==> src/rtl/truth_table_sweeper.sv <==
// Truth-table sweeper: drives a 4-input logic block through all 16 vectors and compares the measured table.
// Optional early abort on the first wrong output bit is enabled by defining SWEEP_STOP_ON_FAIL_EN.
module truth_table_sweeper #(
  parameter int SETTLE_CYCLES = 2
) (
  input  logic        clk,
  input  logic        rst,
  input  logic        start,
  input  logic [15:0] expected,
  output logic        dut_in1,
  output logic        dut_in2,
  output logic        dut_in3,
  output logic        dut_in4,
  input  logic        dut_out,
  output logic        busy,
  output logic        done,
  output logic [15:0] table_out,
  output logic        pass,
  output logic [4:0]  mismatch_count,
  output logic [1:0]  state_dbg
);

  typedef enum logic [1:0] {
    IDLE   = 2'd0,
    SETTLE = 2'd1,
    FINISH = 2'd2
  } state_t;

  localparam logic [7:0] SETTLE_INIT = 8'(SETTLE_CYCLES);

  state_t      state_q, state_d;
  logic [3:0]  idx_q, idx_d;
  logic [7:0]  cnt_q, cnt_d;
  logic [15:0] exp_q, exp_d;
  logic [15:0] work_q, work_d;
  logic        busy_q, busy_d;
  logic        done_q, done_d;
  logic [15:0] table_q, table_d;
  logic        pass_q, pass_d;
  logic [4:0]  mm_q, mm_d;
  logic [15:0] cmp_mask;
  logic [15:0] diff;

  function automatic logic [4:0] popcount16(input logic [15:0] v);
    logic [4:0] c;
    c = '0;
    for (int i = 0; i < 16; i++) c = c + {4'b0000, v[i]};
    return c;
  endfunction

  // Only vectors actually sampled take part in the comparison; after an abort
  // idx_q still points at the failing vector.
`ifdef SWEEP_STOP_ON_FAIL_EN
  assign cmp_mask = 16'hFFFF >> (4'd15 - idx_q);
`else
  assign cmp_mask = 16'hFFFF;
`endif
  assign diff = (work_q ^ exp_q) & cmp_mask;

  always_comb begin
    state_d = state_q;
    idx_d   = idx_q;
    cnt_d   = cnt_q;
    exp_d   = exp_q;
    work_d  = work_q;
    busy_d  = busy_q;
    done_d  = 1'b0;
    table_d = table_q;
    pass_d  = pass_q;
    mm_d    = mm_q;
    case (state_q)
      IDLE: begin
        if (start) begin
          idx_d   = 4'd0;
          cnt_d   = SETTLE_INIT;
          exp_d   = expected;
          work_d  = '0;
          busy_d  = 1'b1;
          state_d = SETTLE;
        end
      end
      SETTLE: begin
        if (cnt_q != 8'd0) begin
          cnt_d = cnt_q - 8'd1;
        end else begin
          work_d[idx_q] = dut_out;
`ifdef SWEEP_STOP_ON_FAIL_EN
          if (dut_out != exp_q[idx_q]) begin
            state_d = FINISH;
          end else if (idx_q != 4'd15) begin
            idx_d = idx_q + 4'd1;
            cnt_d = SETTLE_INIT;
          end else begin
            state_d = FINISH;
          end
`else
          if (idx_q != 4'd15) begin
            idx_d = idx_q + 4'd1;
            cnt_d = SETTLE_INIT;
          end else begin
            state_d = FINISH;
          end
`endif
        end
      end
      FINISH: begin
        table_d = work_q;
        mm_d    = popcount16(diff);
        pass_d  = (diff == 16'd0);
        done_d  = 1'b1;
        busy_d  = 1'b0;
        idx_d   = 4'd0;
        state_d = IDLE;
      end
      default: state_d = IDLE;
    endcase
  end

  always_ff @(posedge clk) begin
    if (rst) begin
      state_q <= IDLE;
      idx_q   <= '0;
      cnt_q   <= '0;
      exp_q   <= '0;
      work_q  <= '0;
      busy_q  <= 1'b0;
      done_q  <= 1'b0;
      table_q <= '0;
      pass_q  <= 1'b0;
      mm_q    <= '0;
    end else begin
      state_q <= state_d;
      idx_q   <= idx_d;
      cnt_q   <= cnt_d;
      exp_q   <= exp_d;
      work_q  <= work_d;
      busy_q  <= busy_d;
      done_q  <= done_d;
      table_q <= table_d;
      pass_q  <= pass_d;
      mm_q    <= mm_d;
    end
  end

  assign dut_in1        = idx_q[3];
  assign dut_in2        = idx_q[2];
  assign dut_in3        = idx_q[1];
  assign dut_in4        = idx_q[0];
  assign busy           = busy_q;
  assign done           = done_q;
  assign table_out      = table_q;
  assign pass           = pass_q;
  assign mismatch_count = mm_q;
  assign state_dbg      = state_q;

endmodule

==> config.mk <==
export PLATFORM = ihp-sg13g2
export DESIGN_NAME = truth_table_sweeper
export DESIGN_NICKNAME = d
export VERILOG_FILES = /design/src/rtl/truth_table_sweeper.sv
export SDC_FILE = /design/constraint.sdc
export NUM_CORES = 1
export LEC_CHECK = 0
export BUFFER_PORTS_ARGS = -buffer_cell sg13g2_buf_2
export CELL_PAD_IN_SITES_DETAIL_PLACEMENT = 1
export CELL_PAD_IN_SITES_GLOBAL_PLACEMENT = 1
export CORE_ASPECT_RATIO = 0.7
export CORE_MARGIN = 22
export CORE_UTILIZATION = 50
export CTS_CLUSTER_SIZE = 8
export DETAILED_ROUTE_END_ITERATION = 12
export GPL_ROUTABILITY_DRIVEN = 1
export PLACE_DENSITY = 0.95
export SLEW_MARGIN = 20
export SYNTH_ARGS = -nofsm -noshare
export SYNTH_HDL_FRONTEND = slang
export SYNTH_SLANG_ARGS = --single-unit
==> constraint.sdc <==
create_clock -name clk -period 4.33 [get_ports clk]
set_input_delay 0.2165 -clock clk [delete_from_list [all_inputs] [get_ports clk]]
set_output_delay 0.2165 -clock clk [all_outputs]
set_load 0.05 [all_outputs]
==> implementation parameters, run 1 <==
Parameter                              Value

Floorplanning
  Standard cell core area ... 14200 um2
  Die area ... 27400 um2
  Die Y-Extent ... 145 um
  # rows ... 26
  Floorplan die width ... 189 um
  Ports placed on the boundary ... 50
  Number of tap cells inserted ... 0
  Starting Density ... 51.5%

Timing
  Unrepaired setup endpoints after global routing ... no
  Maximum achievable frequency ... 429 MHz
  Max Clock Skew ... 0.00398 ns
  Worst slew slack as a fraction of its limit ... 83.5%
  Final count of hold timing violations ... 0
  Final setup violation count ... 0
  Final-report max-slew violation count ... 0
  Post-layout minimum cycle time ... 2.33 ns
  Worst-Margin Slew ... 0.413 ns
  Final sum of negative setup slack ... 0 ns
  Post-route fraction of the period consumed by the critical path ... 53.9%
  Max-fanout violation count ... 1
  Hold_ws ... 0.0622 ns

Synth
  Syn. warnings ... 1
  Sequential fraction of the synthesis area ... 46.9%
  Most used flip-flop cell after synthesis ... dfrbpq_1
  Area share of the largest cell type after synthesis ... 46.9%
  Post-synthesis average cell area ... 14.8 um2
  Number of storage elements in the synthesis netlist ... 70
  Cell Area, Synth ... 7320 um2
  Leading cell types by total area after synthesis ... dfrbpq_1, nand2_1, a21oi_1
  Post-synthesis cell type with the largest combined area ... dfrbpq_1
  Number of instances in the synthesized netlist ... 495
  Distinct cell type count after synthesis ... 33

Power
  Worst ir drop on vdd ... 0.00433 V
  Leakage ... 299 nW
  Power density over cell area ... 233 nW/um2

Min path
  Class of the tightest hold or removal check ... in -> reg

Setup path
  Critical Path End Type ... flop
  Startpoint types ... flop
  Category of the most critical setup path ... reg -> reg
  Arrival time reported for the critical path endpoint ... 2.48 ns
  Data required time of the worst path ... 4.48 ns
  Max FO, Critical Path ... 6

CTS
  TritonCTS buffer count ... 17
  CTS hold repair buffers ... 0
  TritonCTS clock tree ... built
  Cells resized by post-CTS repair ... 0
  Clock Pin Slew Worst Setup and Hold Paths ... 0.03 ns
  CTS Root Buffer Type ... buf_8
  Clk Latency, worst-skew pair ... 0.29 ns
  Post-CTS repair timing setup buffer count ... 0
  Sink Count ... 70
  Worst-case clock buffer depth ... 2
  H-tree depth reported by CTS ... 4

Global routing
  Gr usage total ... 9.50%
  Initial antenna violation count ... 0
  First-pass GRT wire length ... 29800 um
  Via count of the first global-routing pass ... 4194
  Overall overflow remaining after global route ... 0
  Largest net degree at the start of global routing ... 17

Place
  Hpwl dp ... 13700 um
  Input/output buffers ... 49
  Placer congestion estimate ... 0.526
  Post-detailed-placement cell area ... 8230 um2

Layout
  Commonest cells after routing, fill and taps aside ... nand2_1, dfrbpq_1, tiehi, a21oi_1, nor2_1
  Multi-input gate area ... 3600 um2
  Post-layout nets ... 650
  Growth of design area from synthesis to finish ... 23.4%
  Most common cell after layout, fill and taps aside ... nand2_1
  Filler cell count ... 977
  Count of antenna diodes in the layout ... 0
  Footprint of the flip-flops and latches ... 3430 um2
  Ratio of cells with drive above 1 in the final layout ... 12.2%
  Post-layout instance area ... 9030 um2
  Final cell utilization of the core ... 63.6%

Drt
  Count of antenna-violating nets left after detailed routing ... 0
  Number of design rule violations left after detail routing ... 0
  Post-detailed-route wirelength per cell ... 29.9 um
  First-iteration detailed-routing DRC count ... 445
  Total number of vias ... 4010
  Total iterations of the first detailed-routing run ... 5
  Total Wirelength ... 19100 um
  Vias/cell ... 6.29

Run status
  Outcome ... finished, violations left
  Violated checks ... max-fanout violations

Run
  Number of max-cap violations ... 0
[registers in the layout, indices dropped and copies added (netlist names)]
| name | flops |
|---|---|
| exp_q | 16 |
| table_out | 16 |
| work_q | 16 |
| cnt_q | 8 |
| mismatch_count | 5 |
| idx_q | 4 |
| state_dbg | 2 |
| busy | 1 |
| done | 1 |
| pass | 1 |
[layer usage]
layer,track usage [%],routed length [um],share of wire (%),vias to the layer above
Metal1,-,-,-,1932
Metal2,24.1,9810,51,1907
Metal3,14.5,8300,43,167
Metal4,0.506,974,5.1,4
Metal5,0,13,0.068,-
[cell type report]
| cell class | count | area share [%] |
|---|---|---|
| multi-input combinational | 386 | 39.8 |
| sequential | 70 | 38.0 |
| clock buffer | 17 | 8.30 |
| timing repair buffer | 78 | 7.25 |
| tie | 70 | 5.62 |
| clock inverter | 10 | 0.603 |
| inverter | 7 | 0.422 |
[metrics by stage]
step	std cells	total power (W)	setup slack, ns
2_1_floorplan	564	0.00120	2.51
3_3_place_gp	611	0.00125	2.31
3_5_place_dp	611	0.00128	2.15
4_1_cts	638	0.00210	2.07
5_1_grt	638	0.00217	1.86
6_report	638	0.00210	2.00
[synth_stat cells (all sizes together) (5+ instances only)]
cell type    n
nor2b       10
nor2        54
a21oi       58
nand2      105
buf         31
a22oi       23
xnor2       32
o21ai       35
nor4         5
inv          7
nor3        14
xor2         8
or2          5
nand2b      11
and2         7
dfrbpq      70
[worst max-delay path, stage by stage, from the launching register on]
cell      delay, ns
dfrbpq_1       0.24
xor2_1         0.27
xor2_1         0.19
xnor2_1        0.18
xor2_1         0.25
nor2_2         0.15
nor3_2         0.09
a221oi_1       0.20
nor3_2         0.08
a221oi_1       0.26
nand2_1        0.11
a221oi_1       0.15
[report_power, final]
group / switching, W / total (W) / internal (W)
clock: 0.000242 / 0.000801 / 0.000559
combinational: 0.000251 / 0.000368 / 0.000117
sequential: 0.0000184 / 0.000933 / 0.000914
[worst paths after layout]
path | start | to | depth (start not counted) | slack [ns]
worst max-delay path | work_q[14] | mismatch_count[3] | 11 | 2.00
worst min-delay path | rst | mismatch_count[1] | 2 | 0.06
worst max register to register | work_q[14] | mismatch_count[3] | 11 | 2.00
worst min register to register | table_out[0] | table_out[0] | 2 | 0.30
[cells by family (layout without fill, tap and decap cells)]
kind of cell	after synthesis	in the layout	synth area share, %
xor+xnor	40	40	7.94
flops	70	70	46.9
compound gates	121	121	16.0
simple gates	225	225	25.2
other cells	1	70	0.0992
buf+inv	38	112	3.87
Power figures use the tool's default switching activity.
==> inputs of run 2 (changes only) <==
--- a/config.mk
+++ b/config.mk
@@ -5,16 +5,17 @@
 export SDC_FILE = /design/constraint.sdc
 export NUM_CORES = 1
 export LEC_CHECK = 0
+export ABC_AREA = 1
 export BUFFER_PORTS_ARGS = -buffer_cell sg13g2_buf_2
 export CELL_PAD_IN_SITES_DETAIL_PLACEMENT = 1
 export CELL_PAD_IN_SITES_GLOBAL_PLACEMENT = 1
 export CORE_ASPECT_RATIO = 0.7
 export CORE_MARGIN = 22
-export CORE_UTILIZATION = 50
+export CORE_UTILIZATION = 46
 export CTS_CLUSTER_SIZE = 8
 export DETAILED_ROUTE_END_ITERATION = 12
 export GPL_ROUTABILITY_DRIVEN = 1
-export PLACE_DENSITY = 0.95
+export PLACE_DENSITY = 0.9
 export SLEW_MARGIN = 20
 export SYNTH_ARGS = -nofsm -noshare
 export SYNTH_HDL_FRONTEND = slang
==> constraint.sdc (replaced) <==
create_clock -name clk -period 2.25 [get_ports clk]
set_input_delay 0.1125 -clock clk [delete_from_list [all_inputs] [get_ports clk]]
set_output_delay 0.1125 -clock clk [all_outputs]
set_load 0.05 [all_outputs]
==> implementation parameters, run 2 <==
Parameter                              Value

Synth
  Syn. warnings ... 1 (unchanged)
  Number of instances in the synthesized netlist ... 505 (was 495)
  Leading cell types by total area after synthesis ... dfrbpq_1, a21oi_1, o21ai_1 (was dfrbpq_1, nand2_1, a21oi_1)
  Distinct cell type count after synthesis ... 26 (was 33)
  Sequential fraction of the synthesis area ... 48.3% (was 46.9%)
  Commonest cells in the netlist ... inv_1, a21oi_1, dfrbpq_1, nand2_1, o21ai_1 (was nand2_1, dfrbpq_1, a21oi_1)
  Area share of the largest cell type after synthesis ... 48.3% (was 46.9%)
  Most frequent cell after synthesis ... inv_1 (was nand2_1)
  Post-synthesis average cell area ... 14.1 um2 (was 14.8 um2)
  Post-synthesis cell type with the largest combined area ... dfrbpq_1 (unchanged)
  Cell Area, Synth ... 7100 um2 (was 7320 um2)
  Number of storage elements in the synthesis netlist ... 70 (unchanged)
  Most used flip-flop cell after synthesis ... dfrbpq_1 (unchanged)

Layout
  Most common cell after layout, fill and taps aside ... inv_1 (was nand2_1)
  Post-layout nets ... 713 (was 650)
  Count of antenna diodes in the layout ... 0 (unchanged)
  Ratio of cells with drive above 1 in the final layout ... 18.1% (was 12.2%)
  Commonest cells after routing, fill and taps aside ... inv_1, tiehi, a21oi_1, o21ai_1, nand2_1 (was nand2_1, dfrbpq_1, tiehi, a21oi_1, nor2_1)
  Finished Layout Cells ... 701 (was 638)
  Growth of design area from synthesis to finish ... 33.5% (was 23.4%)

Setup path
  Data required time of the worst path ... 2.42 ns (was 4.48 ns)
  Critical Path Max Stage Delay ... 0.22 ns (was 0.27 ns)
  Startpoint types ... flop (unchanged)
  Max FO, Critical Path ... 3 (was 6)
  Reg2Reg Launch Point ... exp_q[7] (was work_q[14])
  Minimum setup slack among reg-to-reg paths ... 0.07 ns (was 2.00 ns)
  Category of the most critical setup path ... reg -> reg (unchanged)
  Endpoint of the lowest-slack register-to-register path ... mismatch_count[3] (unchanged)
  Arrival time reported for the critical path endpoint ... 2.35 ns (was 2.48 ns)
  Worst reg-to-reg path cell count ... 17 (was 11)
  Worst path slowest cell ... nand3_1 (was xor2_1)
  Ordered list of cells on the worst path ... xnor2_1, inv_1, nand2b_2, nand2_2, xnor2_1, nand3_1, nand2_2, nand2_2, nand3_1, nand3_1, nand3_1, nand3_1, o21ai_1, nand2_1, nand2_1, nand3_1, a21oi_2 (was xor2_1, xor2_1, xnor2_1, xor2_1, nor2_2, nor3_2, a221oi_1, nor3_2, a221oi_1, nand2_1, a221oi_1)
  Most common cell type on the critical path ... nand3_1
  Critical Path End Type ... flop (unchanged)

Drt
  Total Wirelength ... 18700 um (was 19100 um)
  Total number of vias ... 4065 (was 4010)
  Count of antenna-violating nets left after detailed routing ... 0 (unchanged)
  Total iterations of the first detailed-routing run ... 4 (was 5)
  Number of design rule violations left after detail routing ... 0 (unchanged)
  Vias/cell ... 5.80 (was 6.29)
  First-iteration detailed-routing DRC count ... 291 (was 445)
  Post-detailed-route wirelength per cell ... 26.7 um (was 29.9 um)

Timing
  Unrepaired setup endpoints after global routing ... yes (was no)
  Final count of hold timing violations ... 0 (unchanged)
  Max Clock Skew ... 0.0167 ns (was 0.00398 ns)
  Final setup violation count ... 0 (unchanged)
  Worst slew slack as a fraction of its limit ... 84.2% (was 83.5%)
  Post-layout minimum cycle time ... 2.18 ns (was 2.33 ns)
  Max-fanout violation count ... 1 (unchanged)
  Final-report max-slew violation count ... 0 (unchanged)
  Worst-Margin Slew ... 0.397 ns (was 0.413 ns)
  Post-route fraction of the period consumed by the critical path ... 96.8% (was 53.9%)
  Maximum achievable frequency ... 459 MHz (was 429 MHz)
  Hold_ws ... 0.229 ns (was 0.0622 ns)

Global routing
  First-pass GRT wire length ... 27100 um (was 29800 um)
  Largest net degree at the start of global routing ... 17 (unchanged)
  Gr usage total ... 8.37% (was 9.50%)
  Overall overflow remaining after global route ... 0 (unchanged)
  Initial antenna violation count ... 0 (unchanged)
  Via count of the first global-routing pass ... 4090 (was 4194)

CTS
  CTS Root Buffer Type ... buf_8 (unchanged)
  Clock Pin Slew Worst Setup and Hold Paths ... 0.03 ns (about the same)
  H-tree depth reported by CTS ... 4 (unchanged)
  Sink Count ... 70 (unchanged)
  Worst-case clock buffer depth ... 2 (unchanged)
  Clk Latency, worst-skew pair ... 0.30 ns (was 0.29 ns)
  TritonCTS clock tree ... built (unchanged)
  TritonCTS buffer count ... 17 (unchanged)

Floorplanning
  Number of tap cells inserted ... 0 (unchanged)
  Standard cell core area ... 15100 um2 (was 14200 um2)
  # rows ... 27 (was 26)
  Die area ... 28500 um2 (was 27400 um2)
  Floorplan die width ... 193 um (was 189 um)
  Ports placed on the boundary ... 50 (unchanged)
  Starting Density ... 46.9% (was 51.5%)
  Die Y-Extent ... 148 um (was 145 um)

Min path
  Class of the tightest hold or removal check ... in -> reg (unchanged)
  Min-Delay Endpoint ... idx_q[3] (was mismatch_count[1])
  Worst hold path depth ... 5 (was 2)
  HP Start ... start (was rst)

Place
  Hpwl dp ... 13000 um (was 13700 um)
  Input/output buffers ... 49 (unchanged)
  DP Cell Count ... 631 (was 611)
  Placer congestion estimate ... 0.504 (was 0.526)

Run status
  Violated checks ... max-fanout violations (unchanged)
  Outcome ... finished, violations left (unchanged)

Power
  Clock network fraction of total power ... 21.6% (was 38.1%)
  Cell internal power dissipation ... 0.00436 W (was 0.00159 W)
  Leakage ... 328 nW (was 299 nW)
  Sequential fraction of design power ... 32.1% (was 44.4%)
  Power density over cell area ... 751 nW/um2 (was 233 nW/um2)
  Proportion of power drawn by combinational gates ... 46.3% (was 17.5%)
  Switching pwr ... 0.00276 W (was 0.000511 W)
  Sw frac ... 38.8% (was 24.3%)
  Worst ir drop on vdd ... 0.0140 V (was 0.00433 V)

Run
  Number of max-cap violations ... 0 (unchanged)
-- run 2: cell types whose count changed after synthesis, sizes merged, moves of 9 or more --
cell   change
inv       +69
buf       -11
nor2b      -9
a21oi     +14
o21ai     +27
a22oi     -23
nor3      -10
nand3     +23
nand2     -27
-- run 2: cell families after synthesis --
| group | Yosys count | share of synthesized area [%] |
|---|---|---|
| and+or+nand+nor | 173 | 19.9 |
| buffers and inverters | 96 | 8.07 |
| other | 1 | 0.102 |
| xor gates and xnor gates | 29 | 5.93 |
| AOI/OAI and AO/OA | 136 | 17.7 |
| DFF | 70 | 48.3 |
-- run 2: how the worst max path moves through the flow --
| stage | to | slack [ns] | from | depth (start not counted) |
|---|---|---|---|---|
| 2_1_floorplan | mismatch_count[3] | 0.52 | work_q[13] | 17 |
| 5_1_grt | mismatch_count[3] | -0.18 | exp_q[7] | 17 |
| 3_3_place_gp | exp_q[11] | 0.08 | cnt_q[0] | 19 |
| 4_1_cts | exp_q[12] | 0.03 | cnt_q[0] | 19 |
| 6_report | mismatch_count[3] | 0.07 | exp_q[7] | 17 |
| 3_5_place_dp | exp_q[9] | -0.10 | cnt_q[0] | 19 |
-- run 2: final cells by class --
| class | count | area (um2) |
|---|---|---|
| fill | 1058 | 5650 |
| clock inverter | 10 | 54.4 |
| clock buffer | 17 | 749 |
| sequential | 70 | 3450 |
| tie | 70 | 508 |
| timing repair buffer | 120 | 1130 |
| inverter | 76 | 428 |
| multi-input combinational | 338 | 3160 |
-- run 2: power groups by stage --
stage | logic (W) | clock network [W] | registers (W)
after floorplan | 0.00191 | 0 | 0.00242
after global placement | 0.00256 | 0 | 0.00227
after detailed placement | 0.00277 | 0 | 0.00229
after CTS | 0.00283 | 0.00156 | 0.00228
after global routing | 0.00361 | 0.00161 | 0.00231
final | 0.00330 | 0.00154 | 0.00229
-- run 2: what timing repair did --
action	4_1_cts	5_1_grt
gates resized for setup	4	36
setup buffers	0	26
pin swaps	0	27
hold buffers	17	0
setup endpoints to repair	13	22
hold endpoints to repair	17	0
-- run 2: critical path, delay by kind of cell (launching register included) --
kind | cells | cell delay, ns
AO/OA/AOI/OAI | 2 | 0.29
XOR/XNOR | 2 | 0.29
AND/OR/NAND/NOR | 12 | 1.18
flip-flops | 1 | 0.20
buffers and inverters | 1 | 0.08
-- run 2: metrics by stage --
stage	total power [W]	worst slack (ns)	setup TNS [ns]	instance area (um2)	util, %
floorplan	0.00433	0.519	0	7600	-
global placement	0.00483	0.0820	0	8100	53.5
detailed placement	0.00505	-0.103	-0.465	8100	53.5
CTS	0.00667	0.0314	0	9190	60.7
global route	0.00753	-0.181	-0.336	9480	62.7
finish	0.00713	0.0718	0	9480	62.7
-- run 2: layer usage --
layer	GRT usage, %	wire, um
Metal2	21.4	9900
Metal3	12.8	7650
Metal4	0.367	1160
Metal5	0	33
==> inputs of run 3 (changes only) <==
--- a/config.mk
+++ b/config.mk
@@ -6,14 +6,14 @@
 export NUM_CORES = 1
 export LEC_CHECK = 0
 export ABC_AREA = 1
-export BUFFER_PORTS_ARGS = -buffer_cell sg13g2_buf_2
 export CELL_PAD_IN_SITES_DETAIL_PLACEMENT = 1
 export CELL_PAD_IN_SITES_GLOBAL_PLACEMENT = 1
 export CORE_ASPECT_RATIO = 0.7
 export CORE_MARGIN = 22
-export CORE_UTILIZATION = 46
+export CORE_UTILIZATION = 49
 export CTS_CLUSTER_SIZE = 8
 export DETAILED_ROUTE_END_ITERATION = 12
+export DONT_BUFFER_PORTS = 1
 export GPL_ROUTABILITY_DRIVEN = 1
 export PLACE_DENSITY = 0.9
 export SLEW_MARGIN = 20
==> implementation parameters, run 3 (synthesized netlist as in run 2, its figures left out) <==
Parameter                              Value

Run status
  Outcome ... finished, violations left (unchanged)
  Violated checks ... max-fanout violations (unchanged)

CTS
  Worst-case clock buffer depth ... 2 (unchanged)
  TritonCTS clock tree ... built (unchanged)
  Sink Count ... 70 (unchanged)
  Clk Latency, worst-skew pair ... 0.30 ns (about the same)
  CTS Root Buffer Type ... buf_8 (unchanged)
  Clock Pin Slew Worst Setup and Hold Paths ... 0.03 ns (about the same)
  TritonCTS buffer count ... 17 (unchanged)
  H-tree depth reported by CTS ... 4 (unchanged)

Timing
  Unrepaired setup endpoints after global routing ... yes (unchanged)
  Maximum achievable frequency ... 455 MHz (was 459 MHz)
  Final setup violation count ... 0 (unchanged)
  Max-fanout violation count ... 1 (unchanged)
  Hold_ws ... 0.147 ns (was 0.229 ns)
  Final count of hold timing violations ... 0 (unchanged)
  Final-report max-slew violation count ... 0 (unchanged)
  Post-route fraction of the period consumed by the critical path ... 97.7% (was 96.8%)
  Worst slew slack as a fraction of its limit ... 87.0% (was 84.2%)
  Final sum of negative setup slack ... 0 ns (unchanged)
  Post-layout minimum cycle time ... 2.20 ns (was 2.18 ns)
  Max Clock Skew ... 0.00377 ns (was 0.0167 ns)
  Worst-Margin Slew ... 0.325 ns (was 0.397 ns)

Power
  Switching pwr ... 0.00276 W (about the same)
  Power density over cell area ... 777 nW/um2 (was 751 nW/um2)
  Sw frac ... 39.4% (was 38.8%)
  Cell internal power dissipation ... 0.00425 W (was 0.00436 W)
  Sequential fraction of design power ... 35.0% (was 32.1%)
  Worst ir drop on vdd ... 0.0122 V (was 0.0140 V)
  Total power after layout ... 0.00702 W (was 0.00713 W)
  Proportion of power drawn by combinational gates ... 42.8% (was 46.3%)
  Clock network fraction of total power ... 22.2% (was 21.6%)
  Leakage ... 293 nW (was 328 nW)

Layout
  Ratio of cells with drive above 1 in the final layout ... 9.95% (was 18.1%)
  Post-layout instance area ... 9030 um2 (was 9480 um2)
  Count of antenna diodes in the layout ... 0 (unchanged)
  Growth of design area from synthesis to finish ... 27.1% (was 33.5%)
  Post-layout nets ... 665 (was 713)
  Finished Layout Cells ... 653 (was 701)
  Most common cell after layout, fill and taps aside ... inv_1 (unchanged)
  Commonest cells after routing, fill and taps aside ... inv_1, tiehi, a21oi_1, nand2_1, dfrbpq_1 (was inv_1, tiehi, a21oi_1, o21ai_1, nand2_1)

Drt
  Vias/cell ... 6.06 (was 5.80)
  Total iterations of the first detailed-routing run ... 4 (unchanged)
  First-iteration detailed-routing DRC count ... 223 (was 291)
  Total number of vias ... 3958 (was 4065)
  Number of design rule violations left after detail routing ... 0 (unchanged)
  Post-detailed-route wirelength per cell ... 29.4 um (was 26.7 um)
  Count of antenna-violating nets left after detailed routing ... 0 (unchanged)
  Total Wirelength ... 19200 um (was 18700 um)

Global routing
  Gr usage total ... 8.53% (was 8.37%)
  First-pass GRT wire length ... 26400 um (was 27100 um)
  Overall overflow remaining after global route ... 0 (unchanged)
  Initial antenna violation count ... 0 (unchanged)
  Largest net degree at the start of global routing ... 31 (was 17)
  Via count of the first global-routing pass ... 3862 (was 4090)

Setup path
  Startpoint types ... flop (unchanged)
  Data required time of the worst path ... 2.42 ns (about the same)
  Arrival time reported for the critical path endpoint ... 2.37 ns (was 2.35 ns)
  Category of the most critical setup path ... reg -> reg (unchanged)
  Critical Path End Type ... flop (unchanged)
  Max FO, Critical Path ... 3 (unchanged)
  Reg2Reg Launch Point ... work_q[11] (was exp_q[7])
  Crit path from ... work_q[11] (was exp_q[7])

Place
  DP Cell Count ... 580 (was 631)
  Hpwl dp ... 12000 um (was 13000 um)
  Placer congestion estimate ... 0.512 (was 0.504)
  Input/output buffers ... 0 (was 49)
  Post-detailed-placement cell area ... 7640 um2 (was 8100 um2)

Run
  Number of max-cap violations ... 0 (unchanged)

Floorplanning
  Number of tap cells inserted ... 0 (unchanged)
  Standard cell core area ... 14100 um2 (was 15100 um2)
  Die area ... 27200 um2 (was 28500 um2)
  Ports placed on the boundary ... 50 (unchanged)
  Die Y-Extent ... 145 um (was 148 um)
  # rows ... 26 (was 27)
  Floorplan die width ... 188 um (was 193 um)
  Starting Density ... 50.3% (was 46.9%)

Min path
  Class of the tightest hold or removal check ... in -> reg (unchanged)
  HP Start ... rst (was start)
-- run 3: cell types whose count changed in the layout (fill, tap and decap cells not counted), moves of 2 or more --
cell | previous run | this run
buf_2 | 56 | 5
dfrbpq_1 | 56 | 63
dfrbpq_2 | 14 | 7
nand2_1 | 61 | 65
nand2_2 | 17 | 13
buf_1 | 46 | 48
-- run 3: layout make-up --
class,count,area [um2]
Multi-Input combinational cell,338,3140
Clock buffer,17,749
Tie cell,70,508
Sequential cell,70,3440
Timing Repair Buffer,72,709
Inverter,76,423
Clock inverter,10,54.4
Fill cell,974,5080
-- run 3: worst max-delay path, cell delays in order (launching register included) --
cell and delay [ns]:
dfrbpq_2 0.20, xnor2_1 0.16, inv_1 0.09, nand2_2 0.06, nand3_1 0.13, nand2_2 0.06
xnor2_1 0.17, xnor2_1 0.20, nand3_1 0.13, nand3_1 0.09, nand2_2 0.06, nand2_2 0.04
nand3_1 0.11, o21ai_1 0.21, buf_1 0.12, nand2_1 0.05, nand2_1 0.04, nand3_1 0.08
a21oi_2 0.07
-- run 3: repair_timing --
| item | in CTS | in global routing |
|---|---|---|
| endpoints found under the setup margin | 11 | 39 |
| setup buffers | 0 | 24 |
| gates cloned | 0 | 0 |
| pin swaps | 0 | 23 |
| resized for setup | 1 | 23 |
| hold endpoints to repair | 46 | 0 |
| hold buffers | 17 | 0 |
-- run 3: power groups by stage --
stage	clock (W)	combinational, W	sequential (W)
3_5_place_dp	0	0.00251	0.00246
6_report	0.00156	0.00300	0.00246
5_1_grt	0.00163	0.00332	0.00248
3_3_place_gp	0	0.00235	0.00245
4_1_cts	0.00156	0.00258	0.00245
2_1_floorplan	0	0.00191	0.00242
-- run 3: final timing paths --
kind	to	slack, ns	depth (start not counted)
max	mismatch_count[3]	0.05	18
min	mismatch_count[0]	0.15	4
max reg2reg	mismatch_count[3]	0.05	18
min reg2reg	cnt_q[7]	0.31	1
-- run 3: per-stage QoR --
stage / setup WS, ns / utilization [%]
floorplan: 0.519 / -
global placement: 0.0340 / 54.2
detailed placement: -0.0495 / 54.2
CTS: 0.0266 / 61.9
global route: -0.113 / 64.0
finish: 0.0517 / 64.0
-- run 3: routing by layer --
metal / vias up / GRT usage, % / wire, um
Metal5: - / 0 / 32
Metal4: 2 / 0.115 / 1170
Metal3: 150 / 13.2 / 7890
Metal2: 1900 / 21.8 / 10100
Metal1: 1906 / - / -
